==> src/rtl/led_pkg.sv <==
// Shared LED sweep constants so the sweep counter and the PWM trail agree on pattern width.
package led_pkg;
    localparam int LED_N        = 8;
    localparam int LED_PWM_BITS = 4;
    localparam int LED_MAX      = (1 << LED_PWM_BITS) - 1;
endpackage

==> src/rtl/led_trail_pwm_if.sv <==
// Pattern in / LED drive out between the sweep counter, the trail PWM and the pins.
interface led_trail_pwm_if
    import led_pkg::*;
#(
    parameter int N_LEDS = LED_N
);
    logic              en;
    logic [N_LEDS-1:0] pattern;
    logic [N_LEDS-1:0] led_out;
    logic              onehot_err;

    modport master (output en, output pattern, input led_out, input onehot_err);
    modport slave  (input en, input pattern, output led_out, output onehot_err);
endinterface

==> src/rtl/led_trail_pwm_decay_tick.sv <==
// Decay prescaler: one-cycle tick per DECAY_DIV enabled cycles; combinational from the count.
// No backpressure; en=0 freezes the count and suppresses the tick.
module led_decay_tick #(
    parameter int DECAY_DIV = 16
) (
    input  logic clk,
    input  logic reset,
    input  logic en,
    output logic tick
);
    localparam int PW = (DECAY_DIV > 1) ? $clog2(DECAY_DIV) : 1;
    localparam logic [PW-1:0] LAST = PW'(DECAY_DIV - 1);

    logic [PW-1:0] pre_cnt_q;
    logic [PW-1:0] pre_cnt_d;

    always_comb begin
        pre_cnt_d = pre_cnt_q;
        tick      = 1'b0;
        if (en) begin
            tick      = (pre_cnt_q == LAST);
            pre_cnt_d = (pre_cnt_q == LAST) ? '0 : pre_cnt_q + 1'b1;
        end
    end

    always_ff @(posedge clk) begin
        if (reset) pre_cnt_q <= '0;
        else       pre_cnt_q <= pre_cnt_d;
    end
endmodule

==> src/rtl/led_trail_pwm.sv <==
// One-hot position to PWM comet tail; pattern to led_out latency is 2 edges.
// No backpressure: pattern sampled every enabled edge, en=0 freezes state and blanks outputs.
module led_trail_pwm
    import led_pkg::*;
#(
    parameter int N_LEDS     = LED_N,
    parameter int PWM_BITS   = LED_PWM_BITS,
    parameter int DECAY_DIV  = 16,
    parameter int DECAY_STEP = 2
) (
    input  logic            clk,
    input  logic            reset,
    led_trail_pwm_if.slave  bus
);
    localparam logic [PWM_BITS-1:0] MAX  = PWM_BITS'((1 << PWM_BITS) - 1);
    localparam logic [PWM_BITS-1:0] STEP = PWM_BITS'(DECAY_STEP);

    logic [PWM_BITS-1:0] pwm_cnt_q;
    logic [PWM_BITS-1:0] pwm_cnt_d;
    logic [N_LEDS-1:0]   led_out_q;
    logic [N_LEDS-1:0]   led_out_d;
    logic                onehot_err_q;
    logic                onehot_err_d;
    logic                tick;
    logic                is_onehot;

    led_decay_tick #(.DECAY_DIV(DECAY_DIV)) u_tick (
        .clk   (clk),
        .reset (reset),
        .en    (bus.en),
        .tick  (tick)
    );

    // Zero counts as not one-hot; x & (x-1) clears the lowest set bit.
    assign is_onehot = (bus.pattern != '0) &&
                       ((bus.pattern & (bus.pattern - N_LEDS'(1))) == '0);

    always_comb begin
        pwm_cnt_d    = pwm_cnt_q;
        onehot_err_d = onehot_err_q;
        if (bus.en) begin
            pwm_cnt_d    = (pwm_cnt_q == MAX - 1'b1) ? '0 : pwm_cnt_q + 1'b1;
            onehot_err_d = onehot_err_q | ~is_onehot;
        end
    end

    for (genvar i = 0; i < N_LEDS; i++) begin : g_led
        logic [PWM_BITS-1:0] bright_q;
        logic [PWM_BITS-1:0] bright_d;

        // A lit position beats a simultaneous decay tick.
        always_comb begin
            bright_d = bright_q;
            if (bus.en) begin
                if (bus.pattern[i])  bright_d = MAX;
                else if (tick)       bright_d = (bright_q > STEP) ? bright_q - STEP : '0;
            end
        end

        always_ff @(posedge clk) begin
            if (reset) bright_q <= '0;
            else       bright_q <= bright_d;
        end

        assign led_out_d[i] = bus.en & (pwm_cnt_q < bright_q);
    end

    always_ff @(posedge clk) begin
        if (reset) begin
            pwm_cnt_q    <= '0;
            led_out_q    <= '0;
            onehot_err_q <= 1'b0;
        end else begin
            pwm_cnt_q    <= pwm_cnt_d;
            led_out_q    <= led_out_d;
            onehot_err_q <= onehot_err_d;
        end
    end

    assign bus.led_out    = led_out_q;
    assign bus.onehot_err = onehot_err_q;
endmodule

==> src/flat_wrapper.sv <==
// flat-port wrapper written by rule: the top's interface ports become plain ports
module led_trail_pwm_flat import led_pkg::*;
#(
    parameter int N_LEDS     = LED_N,
    parameter int PWM_BITS   = LED_PWM_BITS,
    parameter int DECAY_DIV  = 16,
    parameter int DECAY_STEP = 2
)
  (clk, reset, bus_en, bus_pattern, bus_led_out, bus_onehot_err);
  led_trail_pwm_if #(.N_LEDS(N_LEDS)) bus_i ();
  input  logic clk;
  input  logic reset;
  input wire logic [$bits(bus_i.en)-1:0] bus_en;
  input wire logic [$bits(bus_i.pattern)-1:0] bus_pattern;
  output wire logic [$bits(bus_i.led_out)-1:0] bus_led_out;
  output wire logic [$bits(bus_i.onehot_err)-1:0] bus_onehot_err;
  assign bus_i.en = bus_en;
  assign bus_i.pattern = bus_pattern;
  assign bus_led_out = bus_i.led_out;
  assign bus_onehot_err = bus_i.onehot_err;
  led_trail_pwm #(.N_LEDS(N_LEDS), .PWM_BITS(PWM_BITS), .DECAY_DIV(DECAY_DIV), .DECAY_STEP(DECAY_STEP)) u_core (.clk(clk), .reset(reset), .bus(bus_i));
endmodule
==> config.mk <==
export PLATFORM = asap7
export DESIGN_NAME = led_trail_pwm_flat
export DESIGN_NICKNAME = d
export VERILOG_FILES = /design/src/rtl/led_pkg.sv /design/src/rtl/led_trail_pwm_if.sv /design/src/rtl/led_trail_pwm_decay_tick.sv /design/src/rtl/led_trail_pwm.sv /design/src/flat_wrapper.sv
export SDC_FILE = /design/constraint.sdc
export NUM_CORES = 1
export LEC_CHECK = 0
export BUFFER_PORTS_ARGS = -buffer_cell BUFx2_ASAP7_75t_R
export CAP_MARGIN = 0
export CORE_MARGIN = 2
export CORE_UTILIZATION = 30
export CORNER = BC
export CTS_BUF_LIST = BUFx2_ASAP7_75t_R
export DETAILED_ROUTE_END_ITERATION = 6
export PLACE_DENSITY = 0.52
export SLEW_MARGIN = 20
export SYNTH_ARGS = -nofsm -noshare
export SYNTH_HDL_FRONTEND = slang
export SYNTH_SLANG_ARGS = --single-unit
==> constraint.sdc <==
# times in ps, capacitances in fF
create_clock -name clk -period 240 [get_ports clk]
set_clock_uncertainty 5 [all_clocks]
set_input_delay 72 -clock clk [delete_from_list [all_inputs] [get_ports clk]]
set_output_delay 72 -clock clk [all_outputs]
set_load 3 [all_outputs]
==> impl_table.tex, run 1 <==
\begin{tabular}{lr}
\hline
Metric & Value \\
\hline
\multicolumn{2}{l}{\textbf{Status}} \\
\quad Run status & completed \\
\multicolumn{2}{l}{\textbf{Power}} \\
\quad Proportion of power drawn by the clock network & 21.2\% \\
\quad Psw & 0.201 mW \\
\quad Leakage dissipation & 26.7 nW \\
\quad Power per unit of standard cell area & 13500 nW/µm² \\
\quad Gate power share & 23.5\% \\
\quad Internal power & 0.440 mW \\
\quad Proportion of total power due to net switching & 31.3\% \\
\quad Maximum vdd ir drop & 2.91 mV \\
\quad Relative contribution of sequential cells to total power & 55.3\% \\
\multicolumn{2}{l}{\textbf{Floorplan}} \\
\quad Std cell rows & 44 \\
\quad Die width & 16.1 µm \\
\quad Vertical die dimension & 16.1 µm \\
\quad Area of the die & 259 µm² \\
\quad Core Box Area & 143 µm² \\
\quad Ports & 20 \\
\quad Starting Density & 30.7\% \\
\multicolumn{2}{l}{\textbf{Job}} \\
\quad Maximum Capacitance Violations & 0 \\
\multicolumn{2}{l}{\textbf{Clock network}} \\
\quad Clock insertion delay at the later pin of the skew report & 43 ps \\
\quad CTS Hold Bufs & 0 \\
\quad Register clock-pin slew on the reported worst setup and hold paths & 33 ps \\
\quad TritonCTS clock tree & built \\
\quad Level count of the clock H-tree & 2 \\
\quad Num Clock Sinks & 49 \\
\quad Max Root-Sink Buffers & 2 \\
\quad Clock Root Buffer & BUFx2\_ASAP7\_75t\_R \\
\quad \# Post-CTS Setup Buffers & 0 \\
\quad Gates resized, CTS repair & 0 \\
\quad Number of buffers created by CTS & 5 \\
\multicolumn{2}{l}{\textbf{Global routing}} \\
\quad Number of global-route vias before repair & 2762 \\
\quad Grt ovf & 0 \\
\quad Largest net degree at the start of global routing & 26 \\
\quad Total Routing Usage GR & 3.97\% \\
\quad Wire length of the first global-routing pass & 1370 µm \\
\multicolumn{2}{l}{\textbf{Synth}} \\
\quad Synth area leader & DFFHQNx1\_ASAP7\_75t\_R \\
\quad Netlist cell types & 33 \\
\quad Number of warnings reported in the yosys synthesis log & 1 \\
\quad Mapped cell area & 44.0 µm² \\
\quad Share of the yosys chip area belonging to registers & 32.5\% \\
\quad Post-synthesis register bit count & 49 \\
\quad Post-synth net total & 355 \\
\quad Main area contributors after synthesis & DFFHQNx1\_ASAP7\_75t\_R 33\%, OA211x2\_ASAP7\_75t\_R 8.0\%, AND2x2\_ASAP7\_75t\_R 7.0\% \\
\quad Synthesized area per cell & 0.128 µm² \\
\quad Post-synth top area share & 32.5\% \\
\quad Synthesized instance count & 344 \\
\multicolumn{2}{l}{\textbf{STA}} \\
\quad Final setup slack of the worst path & 49.7 ps \\
\quad Worst max-slew margin expressed relative to the limit & 68.0\% \\
\quad Total Neg Setup Slack & 0 ps \\
\quad Upper clock frequency limit & 5.25 GHz \\
\quad Ratio of final minimum period to clock period & 79.3\% \\
\quad Worst-Margin Slew & 102 ps \\
\quad Clock period minus worst slack & 190 ps \\
\quad Fin. max-slew vios & 0 \\
\quad Final count of hold timing violations & 0 \\
\quad Final setup violating endpoints & 0 \\
\quad Post-route worst hold slack & 38.7 ps \\
\quad Unrepaired setup endpoints after global routing & false \\
\multicolumn{2}{l}{\textbf{Place}} \\
\quad Worst slack at placement & 14.6 ps \\
\quad Placer's final routability congestion estimate & 0.542 \\
\quad Placed standard-cell area & 46.8 µm² \\
\quad \# port buffers & 19 \\
\quad Cell count after placement & 438 \\
\quad Detailed Place HPWL & 611 µm \\
\multicolumn{2}{l}{\textbf{Critical path}} \\
\quad Cells along the critical path & INVx1 > BUFx2 \\
\quad Cell class contributing the biggest share of worst-path delay & flip-flops \\
\quad Type of element launching the critical path & flop \\
\quad Kind of end point of the critical path & output port \\
\quad Cell with the largest stage delay on the worst path & DFFHQNx1\_ASAP7\_75t\_R \\
\quad WP buf/inv & 2 \\
\quad CP Max Fanout & 3 \\
\quad Arrival time at the worst endpoint & 113 ps \\
\quad Required time reported for the critical path endpoint & 163 ps \\
\quad Delay contributed by the slowest stage of the critical path & 39 ps \\
\quad WS Path Type & flop to output port \\
\multicolumn{2}{l}{\textbf{Route}} \\
\quad Total Routed Length & 846 µm \\
\quad Drt pass-1 iters & 3 \\
\quad Initial detailed-routing violation count & 86 \\
\quad Avg WL per Cell & 1.90 µm \\
\quad Antenna Violating Nets Remaining & 0 \\
\quad \# DRC & 0 \\
\quad Vias after detailed routing & 3094 \\
\quad Vias per cell & 6.95 \\
\multicolumn{2}{l}{\textbf{Cells and area}} \\
\quad Number of standard cells in the layout, taps in and fillers out & 445 \\
\quad ANT cells & 0 \\
\quad Post-layout nets & 368 \\
\quad Proportion of layout cells with a drive suffix above 1 & 41.2\% \\
\quad Final non-filler cell area & 47.3 µm² \\
\quad Layout-stage area growth over the synthesis result & 7.59\% \\
\multicolumn{2}{l}{\textbf{Min path}} \\
\quad Class of the tightest hold or removal check & flop to flop \\
\hline
\end{tabular}
-- sequential cells by signal (all words and copies together), names as in the netlist --
name and cells:
u_core.pwm_cnt_q 4, u_core.u_tick.pre_cnt_q 4, u_core.bus.onehot_err 1, u_core.bus.led_out 8, u_core.g_led.bright_q 32
-- per-layer routing --
metal | up-vias | wire [µm] | track usage, %
M7 | - | 0 | 0
M6 | 0 | 0 | 0
M5 | 0 | 10 | 0.726
M4 | 12 | 63 | 1.47
M3 | 124 | 387 | 7.34
M2 | 1718 | 385 | 9.76
M1 | 1240 | - | -
-- path summary, 6_finish.rpt --
kind | startpoint | slack [ps] | cells past startpoint | end
worst max-delay path | u_core.bus.onehot_err$_SDFFE_PP0P_ | 50 | 2 | bus_onehot_err
worst min-delay path | u_core.g_led[7].bright_q[0]$_SDFFE_PP0P_ | 39 | 1 | u_core.g_led[7].bright_q[0]$_SDFFE_PP0P_
worst min register to register | u_core.g_led[7].bright_q[0]$_SDFFE_PP0P_ | 39 | 1 | u_core.g_led[7].bright_q[0]$_SDFFE_PP0P_
worst max register to register | u_core.u_tick.pre_cnt_q[0]$_SDFFE_PP0P_ | 54 | 4 | u_core.g_led[6].bright_q[1]$_SDFFE_PP0P_
-- area by class of cell --
| type | count | area [µm²] |
|---|---|---|
| clock buffers | 5 | 0.365 |
| clock inverters | 2 | 0.131 |
| fillers | 694 | 95.8 |
| inverters | 46 | 2.08 |
| multi-input cells | 229 | 25.9 |
| flip-flops and latches | 49 | 14.3 |
| well taps | 88 | 2.57 |
| repair buffers | 26 | 2.00 |
-- cells in the final DEF, fill, tap and decap left out --
cell	synthesis	routed
AOI211x1_ASAP7_75t_R	10	10
AOI21x1_ASAP7_75t_R	12	12
DFFHQNx1_ASAP7_75t_R	49	49
AND4x1_ASAP7_75t_R	7	7
OR3x1_ASAP7_75t_R	8	8
MAJx2_ASAP7_75t_R	1	1
OR4x1_ASAP7_75t_R	8	8
OA211x2_ASAP7_75t_R	30	30
AO22x1_ASAP7_75t_R	1	1
OA31x2_ASAP7_75t_R	11	11
AO21x1_ASAP7_75t_R	15	15
OA21x2_ASAP7_75t_R	26	26
INVx3_ASAP7_75t_R	1	2
INVx1_ASAP7_75t_R	42	42
NAND2x1_ASAP7_75t_R	22	22
BUFx3_ASAP7_75t_R	3	7
AO32x1_ASAP7_75t_R	1	1
BUFx2_ASAP7_75t_R	14	24
AND2x2_ASAP7_75t_R	35	35
OR5x1_ASAP7_75t_R	2	2
NOR2x1_ASAP7_75t_R	12	12
INVx2_ASAP7_75t_R	3	4
AOI221x1_ASAP7_75t_R	4	4
AND3x1_ASAP7_75t_R	7	7
XNOR2x2_ASAP7_75t_R	2	2
OR2x2_ASAP7_75t_R	2	2
OAI22x1_ASAP7_75t_R	7	7
AO31x2_ASAP7_75t_R	1	1
AND5x1_ASAP7_75t_R	1	1
AND5x2_ASAP7_75t_R	1	1
OAI21x1_ASAP7_75t_R	2	2
OA22x2_ASAP7_75t_R	1	1
-- worst reg2reg max path: stages (launching register included) --
cell	delay (ps)
DFFHQNx1_ASAP7_75t_R	49
OR5x1_ASAP7_75t_R	57
BUFx3_ASAP7_75t_R	30
OR3x1_ASAP7_75t_R	25
AOI21x1_ASAP7_75t_R	9
-- synthesized netlist by cell type --
master / instances
OA211x2_ASAP7_75t_R: 30
OR3x1_ASAP7_75t_R: 8
AO21x1_ASAP7_75t_R: 15
AND5x2_ASAP7_75t_R: 1
AOI21x1_ASAP7_75t_R: 12
BUFx6f_ASAP7_75t_R: 3
AO22x1_ASAP7_75t_R: 1
OAI21x1_ASAP7_75t_R: 2
XNOR2x2_ASAP7_75t_R: 2
OR4x1_ASAP7_75t_R: 8
NOR2x1_ASAP7_75t_R: 12
OA21x2_ASAP7_75t_R: 26
OA31x2_ASAP7_75t_R: 11
AO32x1_ASAP7_75t_R: 1
AND3x1_ASAP7_75t_R: 7
AND5x1_ASAP7_75t_R: 1
INVx1_ASAP7_75t_R: 42
OAI22x1_ASAP7_75t_R: 7
INVx3_ASAP7_75t_R: 1
BUFx3_ASAP7_75t_R: 3
BUFx2_ASAP7_75t_R: 14
NAND2x1_ASAP7_75t_R: 22
OR5x1_ASAP7_75t_R: 2
AND2x2_ASAP7_75t_R: 35
AOI211x1_ASAP7_75t_R: 10
DFFHQNx1_ASAP7_75t_R: 49
AND4x1_ASAP7_75t_R: 7
OR2x2_ASAP7_75t_R: 2
MAJx2_ASAP7_75t_R: 1
OA22x2_ASAP7_75t_R: 1
INVx2_ASAP7_75t_R: 3
AOI221x1_ASAP7_75t_R: 4
AO31x2_ASAP7_75t_R: 1
-- power groups by stage --
stage	Combinational (mW)	Clock (mW)	Sequential, mW
floorplan	0.136	0	0.359
global placement	0.151	0	0.366
detailed placement	0.151	0	0.366
CTS	0.151	0.139	0.355
global route	0.158	0.147	0.357
finish	0.150	0.136	0.354
-- metrics by stage --
stage / utilization [%] / total power [mW]
5_1_grt: 33.1 / 0.662
3_3_place_gp: 32.7 / 0.516
3_5_place_dp: 32.7 / 0.517
2_1_floorplan: - / 0.494
6_report: 33.1 / 0.641
4_1_cts: 33.1 / 0.645
-- kinds of logic after synthesis --
family	synth area share (%)
flip-flops	32.5
XOR/XNOR	0.730
adder cells (fa/ha/maj)	0.299
AO/OA/AOI/OAI	35.8
buffers and inverters	8.66
AND/OR/NAND/NOR	22.1
Power figures use the tool's default switching activity.
==> inputs of run 2 (changes only) <==
ABC_AREA = 1   (was unset)
clock period = 180 ps   (was 240 ps; I/O delays follow)
==> impl_table.tex, run 2 <==
\begin{tabular}{lr}
\hline
Metric & Value \\
\hline
\multicolumn{2}{l}{\textbf{Route}} \\
\quad Vias per cell & 6.21 (was 6.95) \\
\quad Antenna Violating Nets Remaining & 0 (unchanged) \\
\quad Initial detailed-routing violation count & 56 (was 86) \\
\quad Avg WL per Cell & 1.79 µm (was 1.90 µm) \\
\quad Total Routed Length & 950 µm (was 846 µm) \\
\quad \# DRC & 0 (unchanged) \\
\quad Drt pass-1 iters & 2 (was 3) \\
\quad Vias after detailed routing & 3305 (was 3094) \\
\multicolumn{2}{l}{\textbf{Power}} \\
\quad Power per unit of standard cell area & 17200 nW/µm² (was 13500 nW/µm²) \\
\quad Leakage dissipation & 31.0 nW (was 26.7 nW) \\
\quad Total power of the final layout & 0.897 mW (was 0.641 mW) \\
\quad Maximum vdd ir drop & 3.49 mV (was 2.91 mV) \\
\multicolumn{2}{l}{\textbf{Cells and area}} \\
\quad Layout-stage area growth over the synthesis result & 11.8\% (was 7.59\%) \\
\quad Proportion of layout cells with a drive suffix above 1 & 23.5\% (was 41.2\%) \\
\quad Most flops, register & u\_core.g\_led.bright\_q (unchanged) \\
\quad Final non-filler cell area & 52.2 µm² (was 47.3 µm²) \\
\quad Number of flip-flops in the largest register & 32 (unchanged) \\
\quad Commonest cells after routing, fill and taps aside & 78 x NAND2x1\_ASAP7\_75t\_R, 56 x INVx1\_ASAP7\_75t\_R, 49 x DFFHQNx1\_ASAP7\_75t\_R (was 49 x DFFHQNx1\_ASAP7\_75t\_R, 42 x INVx1\_ASAP7\_75t\_R, 35 x AND2x2\_ASAP7\_75t\_R) \\
\quad ANT cells & 0 (unchanged) \\
\quad Post-layout nets & 452 (was 368) \\
\quad Most common cell after layout, fill and taps aside & NAND2x1\_ASAP7\_75t\_R (was DFFHQNx1\_ASAP7\_75t\_R) \\
\multicolumn{2}{l}{\textbf{STA}} \\
\quad Worst max-slew margin expressed relative to the limit & 79.4\% (was 68.0\%) \\
\quad Fin. max-slew vios & 0 (unchanged) \\
\quad Final setup violating endpoints & 0 (unchanged) \\
\quad Final count of hold timing violations & 0 (unchanged) \\
\quad Total Neg Setup Slack & 0 ps (unchanged) \\
\quad Upper clock frequency limit & 5.77 GHz \\
\quad Clock period minus worst slack & 173 ps \\
\quad Ratio of final minimum period to clock period & 96.3\% \\
\quad Worst-Margin Slew & 66.0 ps (was 102 ps) \\
\multicolumn{2}{l}{\textbf{Synth}} \\
\quad Adder and majority gate portion of the synthesized area & 1.97\% (was 0.299\%) \\
\quad Fraction of the mapped netlist area in compound gates & 32.0\% (was 35.8\%) \\
\quad Ranking of synthesized cells by instance count & 78 x NAND2x1\_ASAP7\_75t\_R, 57 x INVx1\_ASAP7\_75t\_R, 49 x DFFHQNx1\_ASAP7\_75t\_R (was 49 x DFFHQNx1\_ASAP7\_75t\_R, 42 x INVx1\_ASAP7\_75t\_R, 35 x AND2x2\_ASAP7\_75t\_R) \\
\quad Post-synth top area share & 30.6\% (was 32.5\%) \\
\quad Synth area leader & DFFHQNx1\_ASAP7\_75t\_R (unchanged) \\
\quad Netlist cell types & 25 (was 33) \\
\quad Cell with the most instances after synthesis & NAND2x1\_ASAP7\_75t\_R (was DFFHQNx1\_ASAP7\_75t\_R) \\
\quad Most instantiated flip-flop cell in the synthesis netlist & DFFHQNx1\_ASAP7\_75t\_R (unchanged) \\
\quad Synthesized instance count & 406 (was 344) \\
\quad Combinational family with the most area after synthesis & compound AO/OA/AOI/OAI gates (unchanged) \\
\quad Post-synth net total & 417 (was 355) \\
\quad Mapped cell area & 46.7 µm² (was 44.0 µm²) \\
\quad Number of warnings reported in the yosys synthesis log & 1 (unchanged) \\
\quad Simple logic cell fraction of the synthesized area & 25.3\% (was 22.1\%) \\
\quad Main area contributors after synthesis & DFFHQNx1\_ASAP7\_75t\_R 31\%, NAND2x1\_ASAP7\_75t\_R 15\%, AOI21x1\_ASAP7\_75t\_R 12\% (was DFFHQNx1\_ASAP7\_75t\_R 33\%, OA211x2\_ASAP7\_75t\_R 8.0\%, AND2x2\_ASAP7\_75t\_R 7.0\%) \\
\quad Share of async-settable or async-resettable flops after synthesis & 0\% (unchanged) \\
\quad Area share of xor/xnor cells in the synthesized design & 0\% (was 0.730\%) \\
\quad Post-synthesis register bit count & 49 (unchanged) \\
\quad Synthesized area per cell & 0.115 µm² (was 0.128 µm²) \\
\quad Share of the yosys chip area belonging to registers & 30.6\% (was 32.5\%) \\
\multicolumn{2}{l}{\textbf{Critical path}} \\
\quad Critical path endpoint & bus\_onehot\_err (unchanged) \\
\quad Cells along the critical path & INVx2 > BUFx3 (was INVx1 > BUFx2) \\
\quad Kind of end point of the critical path & output port (unchanged) \\
\quad Worst-case register-to-register setup slack & 10 ps (was 54 ps) \\
\quad Type of element launching the critical path & flop (unchanged) \\
\quad Arrival time at the worst endpoint & 114 ps (was 113 ps) \\
\quad CP Max Fanout & 2 (was 3) \\
\quad WS Path Type & flop to output port (unchanged) \\
\quad Start of the worst register-to-register path & u\_core.u\_tick.pre\_cnt\_q[1]\$\_SDFFE\_PP0P\_ (was u\_core.u\_tick.pre\_cnt\_q[0]\$\_SDFFE\_PP0P\_) \\
\quad Cell with the largest stage delay on the worst path & DFFHQNx1\_ASAP7\_75t\_R (unchanged) \\
\quad R2r endpoint & u\_core.g\_led[5].bright\_q[1]\$\_SDFFE\_PP0P\_ (was u\_core.g\_led[6].bright\_q[1]\$\_SDFFE\_PP0P\_) \\
\quad Critical path launch point & u\_core.bus.onehot\_err\$\_SDFFE\_PP0P\_ (unchanged) \\
\quad Required time reported for the critical path endpoint & 121 ps (was 163 ps) \\
\quad Cell depth of the worst flop-to-flop path & 7 (was 4) \\
\quad Delay contributed by the slowest stage of the critical path & 45 ps (was 39 ps) \\
\multicolumn{2}{l}{\textbf{Clock network}} \\
\quad Number of buffers created by CTS & 5 (unchanged) \\
\quad Clock insertion delay at the later pin of the skew report & 44 ps (was 43 ps) \\
\quad Max Root-Sink Buffers & 2 (unchanged) \\
\quad CTS Hold Bufs & 0 (unchanged) \\
\quad Register clock-pin slew on the reported worst setup and hold paths & 35 ps (was 33 ps) \\
\quad TritonCTS clock tree & built (unchanged) \\
\quad Level count of the clock H-tree & 2 (unchanged) \\
\quad Num Clock Sinks & 49 (unchanged) \\
\quad Clock Root Buffer & BUFx2\_ASAP7\_75t\_R (unchanged) \\
\multicolumn{2}{l}{\textbf{Floorplan}} \\
\quad Core Box Area & 151 µm² (was 143 µm²) \\
\quad Std cell rows & 45 (was 44) \\
\quad Die width & 16.5 µm (was 16.1 µm) \\
\quad Starting Density & 31.0\% (was 30.7\%) \\
\quad Area of the die & 272 µm² (was 259 µm²) \\
\quad Vertical die dimension & 16.5 µm (was 16.1 µm) \\
\quad Ports & 20 (unchanged) \\
\multicolumn{2}{l}{\textbf{Global routing}} \\
\quad Largest net degree at the start of global routing & 21 (was 26) \\
\quad Total Routing Usage GR & 4.49\% (was 3.97\%) \\
\quad Number of global-route vias before repair & 3083 (was 2762) \\
\quad Wire length of the first global-routing pass & 1530 µm (was 1370 µm) \\
\quad Grt ovf & 0 (unchanged) \\
\multicolumn{2}{l}{\textbf{Place}} \\
\quad Placed standard-cell area & 51.6 µm² (was 46.8 µm²) \\
\quad Detailed Place HPWL & 725 µm (was 611 µm) \\
\quad \# port buffers & 19 (unchanged) \\
\quad Placer's final routability congestion estimate & 0.567 (was 0.542) \\
\multicolumn{2}{l}{\textbf{Job}} \\
\quad Maximum Capacitance Violations & 0 (unchanged) \\
\multicolumn{2}{l}{\textbf{Min path}} \\
\quad Class of the tightest hold or removal check & input port to flop (was flop to flop) \\
\multicolumn{2}{l}{\textbf{Status}} \\
\quad Run status & completed (unchanged) \\
\hline
\end{tabular}
[run 2: cell count changes after synthesis, moves of 7 or more]
| cell | previous run | this run |
|---|---|---|
| INVx1_ASAP7_75t_R | 42 | 57 |
| OA21x2_ASAP7_75t_R | 26 | 1 |
| AO21x1_ASAP7_75t_R | 15 | 35 |
| INVx2_ASAP7_75t_R | 3 | 10 |
| AND2x2_ASAP7_75t_R | 35 | 20 |
| OAI21x1_ASAP7_75t_R | 2 | 38 |
| AOI22x1_ASAP7_75t_R | 0 | 8 |
| OA211x2_ASAP7_75t_R | 30 | 4 |
| AOI211x1_ASAP7_75t_R | 10 | 0 |
| OR3x1_ASAP7_75t_R | 8 | 0 |
| AOI21x1_ASAP7_75t_R | 12 | 47 |
| OA31x2_ASAP7_75t_R | 11 | 0 |
| NAND2x1_ASAP7_75t_R | 22 | 78 |
[run 2: worst min-delay path by stage]
stage	from	endpoint	cells after the start
3_5_place_dp	u_core.g_led[0].bright_q[0]$_SDFFE_PP0P_	u_core.g_led[0].bright_q[0]$_SDFFE_PP0P_	3
5_1_grt	bus_pattern[0]	u_core.g_led[0].bright_q[0]$_SDFFE_PP0P_	3
2_1_floorplan	u_core.g_led[0].bright_q[0]$_SDFFE_PP0P_	u_core.g_led[0].bright_q[0]$_SDFFE_PP0P_	3
6_report	bus_pattern[0]	u_core.g_led[0].bright_q[0]$_SDFFE_PP0P_	3
4_1_cts	bus_pattern[0]	u_core.g_led[0].bright_q[0]$_SDFFE_PP0P_	3
3_3_place_gp	u_core.g_led[0].bright_q[0]$_SDFFE_PP0P_	u_core.g_led[0].bright_q[0]$_SDFFE_PP0P_	3
[run 2: logic make-up (layout without fill, tap and decap cells)]
kind of cell,count (synthesis),in the layout
compound gates,135,135
simple gates,130,130
buf+inv,85,121
flops,49,49
fa+ha+maj,7,7
[run 2: what timing repair did]
| item | CTS | global route |
|---|---|---|
| setup buffers | 0 | 1 |
| resized for setup | 1 | 1 |
| setup endpoints to repair | 1 | 1 |
| cloned | 0 | 0 |
| pin swaps | 0 | 0 |
[run 2: stage by stage]
stage / worst slack (ps) / cells / util (%) / hold WS (ps)
final: 6.68 / 532 / 34.6 / 23.8
after global routing: -0.194 / 532 / 34.6 / 21.3
after CTS: 0.753 / 531 / 34.6 / 21.7
after detailed placement: 0.0943 / 523 / 34.2 / 39.1
after global placement: 1.11 / 523 / 34.2 / 38.9
after floorplan: 12.8 / 406 / - / 37.8
[run 2: final cells by class]
| type | instances | area, µm² |
|---|---|---|
| Fill cell | 741 | 98.7 |
| Inverter | 68 | 3.28 |
| Sequential cell | 49 | 14.3 |
| Multi-Input combinational cell | 272 | 27.7 |
| Clock inverter | 2 | 0.117 |
| Tap cell | 90 | 2.62 |
| Clock buffer | 6 | 0.437 |
| Timing Repair Buffer | 45 | 3.79 |
[run 2: worst max-delay path, delay by kind of cell (launching register included)]
family	cells	cell delay [ps]
flip-flops	1	45
buffers and inverters	2	25
[run 2: where the power goes]
group	internal (mW)	total, mW	leakage [nW]	switching [mW]
clock	0.0489	0.190	0.326	0.141
combinational	0.103	0.250	22.7	0.147
sequential	0.437	0.457	7.96	0.0202
total	0.589	0.897	31.0	0.308
[run 2: routing by layer]
layer  global-route usage (%)  wire (µm)
M4                       1.32         60
M3                       9.03        465
M6                          0          0
M5                       1.42         24
M2                       9.94        400
M7                          0          0
==> inputs of run 3 (changes only) <==
MAX_ROUTING_LAYER = M5   (was unset)
==> impl_table.tex, run 3 (synthesis results as in run 2) <==
\begin{tabular}{lr}
\hline
Metric & Value \\
\hline
\multicolumn{2}{l}{\textbf{Status}} \\
\quad Run status & completed (unchanged) \\
\multicolumn{2}{l}{\textbf{Place}} \\
\quad Placer's final routability congestion estimate & 0.630 (was 0.567) \\
\quad Placed standard-cell area & 51.6 µm² (unchanged) \\
\quad Detailed Place HPWL & 730 µm (was 725 µm) \\
\quad Cell count after placement & 523 (unchanged) \\
\quad \# port buffers & 19 (unchanged) \\
\multicolumn{2}{l}{\textbf{Floorplan}} \\
\quad Starting Density & 31.0\% (unchanged) \\
\quad Std cell rows & 45 (unchanged) \\
\quad Core Box Area & 151 µm² (unchanged) \\
\quad Vertical die dimension & 16.5 µm (unchanged) \\
\quad Area of the die & 272 µm² (unchanged) \\
\quad Ports & 20 (unchanged) \\
\quad Die width & 16.5 µm (unchanged) \\
\multicolumn{2}{l}{\textbf{STA}} \\
\quad Ratio of final minimum period to clock period & 97.7\% (was 96.3\%) \\
\quad Worst-Margin Slew & 66.6 ps (was 66.0 ps) \\
\quad Upper clock frequency limit & 5.69 GHz (was 5.77 GHz) \\
\quad Unrepaired setup endpoints after global routing & true \\
\quad Fin. max-slew vios & 0 (unchanged) \\
\quad Post-route worst hold slack & 23.7 ps (was 23.8 ps) \\
\quad Worst max-slew margin expressed relative to the limit & 79.2\% (was 79.4\%) \\
\quad Clock period minus worst slack & 176 ps (was 173 ps) \\
\quad Final count of hold timing violations & 0 (unchanged) \\
\quad Final setup violating endpoints & 0 (unchanged) \\
\multicolumn{2}{l}{\textbf{Critical path}} \\
\quad Arrival time at the worst endpoint & 117 ps (was 114 ps) \\
\quad Required time reported for the critical path endpoint & 121 ps (about the same) \\
\quad Kind of end point of the critical path & output port (unchanged) \\
\quad CP Max Fanout & 2 (unchanged) \\
\quad Type of element launching the critical path & flop (unchanged) \\
\quad WS Path Type & flop to output port (unchanged) \\
\multicolumn{2}{l}{\textbf{Route}} \\
\quad Antenna Violating Nets Remaining & 0 (unchanged) \\
\quad Avg WL per Cell & 1.79 µm (about the same) \\
\quad Vias after detailed routing & 3286 (was 3305) \\
\quad M2 WL & 407 µm (was 400 µm) \\
\quad Initial detailed-routing violation count & 50 (was 56) \\
\quad Drt pass-1 iters & 4 (was 2) \\
\quad Vias per cell & 6.17 (was 6.21) \\
\quad Wire length on M3 & 473 µm (was 465 µm) \\
\quad M4 Routed Length & 51 µm (was 60 µm) \\
\quad Total Routed Length & 954 µm (was 950 µm) \\
\quad \# DRC & 0 (unchanged) \\
\multicolumn{2}{l}{\textbf{Global routing}} \\
\quad Wire length of the first global-routing pass & 1550 µm (was 1530 µm) \\
\quad Total Routing Usage GR & 5.86\% (was 4.49\%) \\
\quad Largest net degree at the start of global routing & 21 (unchanged) \\
\quad Grt ovf & 0 (unchanged) \\
\quad Number of global-route vias before repair & 3178 (was 3083) \\
\multicolumn{2}{l}{\textbf{Clock network}} \\
\quad Number of buffers created by CTS & 5 (unchanged) \\
\quad Clock insertion delay at the later pin of the skew report & 45 ps (was 44 ps) \\
\quad Max Root-Sink Buffers & 2 (unchanged) \\
\quad Clock Root Buffer & BUFx2\_ASAP7\_75t\_R (unchanged) \\
\quad Num Clock Sinks & 49 (unchanged) \\
\quad TritonCTS clock tree & built (unchanged) \\
\quad CTS Hold Bufs & 0 (unchanged) \\
\quad Register clock-pin slew on the reported worst setup and hold paths & 35 ps (about the same) \\
\quad Level count of the clock H-tree & 2 (unchanged) \\
\multicolumn{2}{l}{\textbf{Job}} \\
\quad Maximum Capacitance Violations & 0 (unchanged) \\
\multicolumn{2}{l}{\textbf{Cells and area}} \\
\quad Final non-filler cell area & 52.3 µm² (was 52.2 µm²) \\
\quad ANT cells & 0 (unchanged) \\
\quad Commonest cells after routing, fill and taps aside & 78 x NAND2x1\_ASAP7\_75t\_R, 57 x INVx1\_ASAP7\_75t\_R, 49 x DFFHQNx1\_ASAP7\_75t\_R (was 78 x NAND2x1\_ASAP7\_75t\_R, 56 x INVx1\_ASAP7\_75t\_R, 49 x DFFHQNx1\_ASAP7\_75t\_R) \\
\quad Post-layout nets & 453 (was 452) \\
\quad Number of standard cells in the layout, taps in and fillers out & 533 (was 532) \\
\quad Most flops, register & u\_core.g\_led.bright\_q (unchanged) \\
\quad Number of flip-flops in the largest register & 32 (unchanged) \\
\quad Most common cell after layout, fill and taps aside & NAND2x1\_ASAP7\_75t\_R (unchanged) \\
\quad FILL cells & 763 (was 741) \\
\quad Layout-stage area growth over the synthesis result & 11.9\% (was 11.8\%) \\
\quad Proportion of layout cells with a drive suffix above 1 & 23.5\% (about the same) \\
\multicolumn{2}{l}{\textbf{Min path}} \\
\quad Class of the tightest hold or removal check & input port to flop (unchanged) \\
\multicolumn{2}{l}{\textbf{Power}} \\
\quad Leakage dissipation & 31.1 nW (was 31.0 nW) \\
\quad Maximum vdd ir drop & 3.59 mV (was 3.49 mV) \\
\quad Power per unit of standard cell area & 17100 nW/µm² (was 17200 nW/µm²) \\
\quad Total power of the final layout & 0.893 mW (was 0.897 mW) \\
\hline
\end{tabular}
run 3: path summary, 6_finish.rpt:
check	from	endpoint	slack [ps]	cells past startpoint
worst max-delay path	u_core.bus.onehot_err$_SDFFE_PP0P_	bus_onehot_err	4	2
worst min-delay path	bus_pattern[0]	u_core.g_led[0].bright_q[0]$_SDFFE_PP0P_	24	3
worst max register to register	u_core.u_tick.pre_cnt_q[1]$_SDFFE_PP0P_	u_core.g_led[2].bright_q[2]$_SDFFE_PP0P_	13	7
worst min register to register	u_core.g_led[0].bright_q[0]$_SDFFE_PP0P_	u_core.g_led[0].bright_q[0]$_SDFFE_PP0P_	41	3
run 3: critical path: stages, from the launching register on:
cell                  delay (ps)
DFFHQNx1_ASAP7_75t_R          43
INVx1_ASAP7_75t_R             13
BUFx3_ASAP7_75t_R             17
run 3: repair_timing:
action                                  in CTS  in global routing
resized for setup                            0                  1
endpoints found under the hold margin        0                  0
endpoints found under the setup margin       1                  1
setup buffers                                1                  1
run 3: area by class of cell:
type | instances | area (µm²) | area share, %
Tap cell | 90 | 2.62 | 5.02
Clock inverter | 3 | 0.175 | 0.335
Inverter | 68 | 3.27 | 6.24
Sequential cell | 49 | 14.3 | 27.3
Multi-Input combinational cell | 272 | 27.7 | 53.0
Clock buffer | 5 | 0.365 | 0.697
Timing Repair Buffer | 46 | 3.88 | 7.42
run 3: power by group:
part	total (mW)	leakage [nW]	internal (mW)	switching (mW)
sequential	0.457	7.96	0.437	0.0201
clock	0.185	0.315	0.0439	0.141
combinational	0.251	22.8	0.103	0.148
total	0.893	31.1	0.584	0.309
run 3: through the flow:
stage          utilization [%]  worst slack, ps  TNS, ps
2_1_floorplan                -             12.8        0
3_3_place_gp              34.2            0.863        0
3_5_place_dp              34.2            0.169        0
4_1_cts                   34.6             1.72        0
5_1_grt                   34.7            -2.09    -2.09
6_report                  34.7             4.21        0
run 3: layer usage:
| layer | track usage [%] | share of wire [%] | up-vias |
|---|---|---|---|
| M1 | - | - | 1376 |
| M2 | 10.1 | 43 | 1801 |
| M3 | 9.10 | 50 | 93 |
| M4 | 1.28 | 5.3 | 16 |
| M5 | 1.33 | 2.3 | 0 |
| M6 | - | 0 | 0 |
| M7 | - | 0 | - |
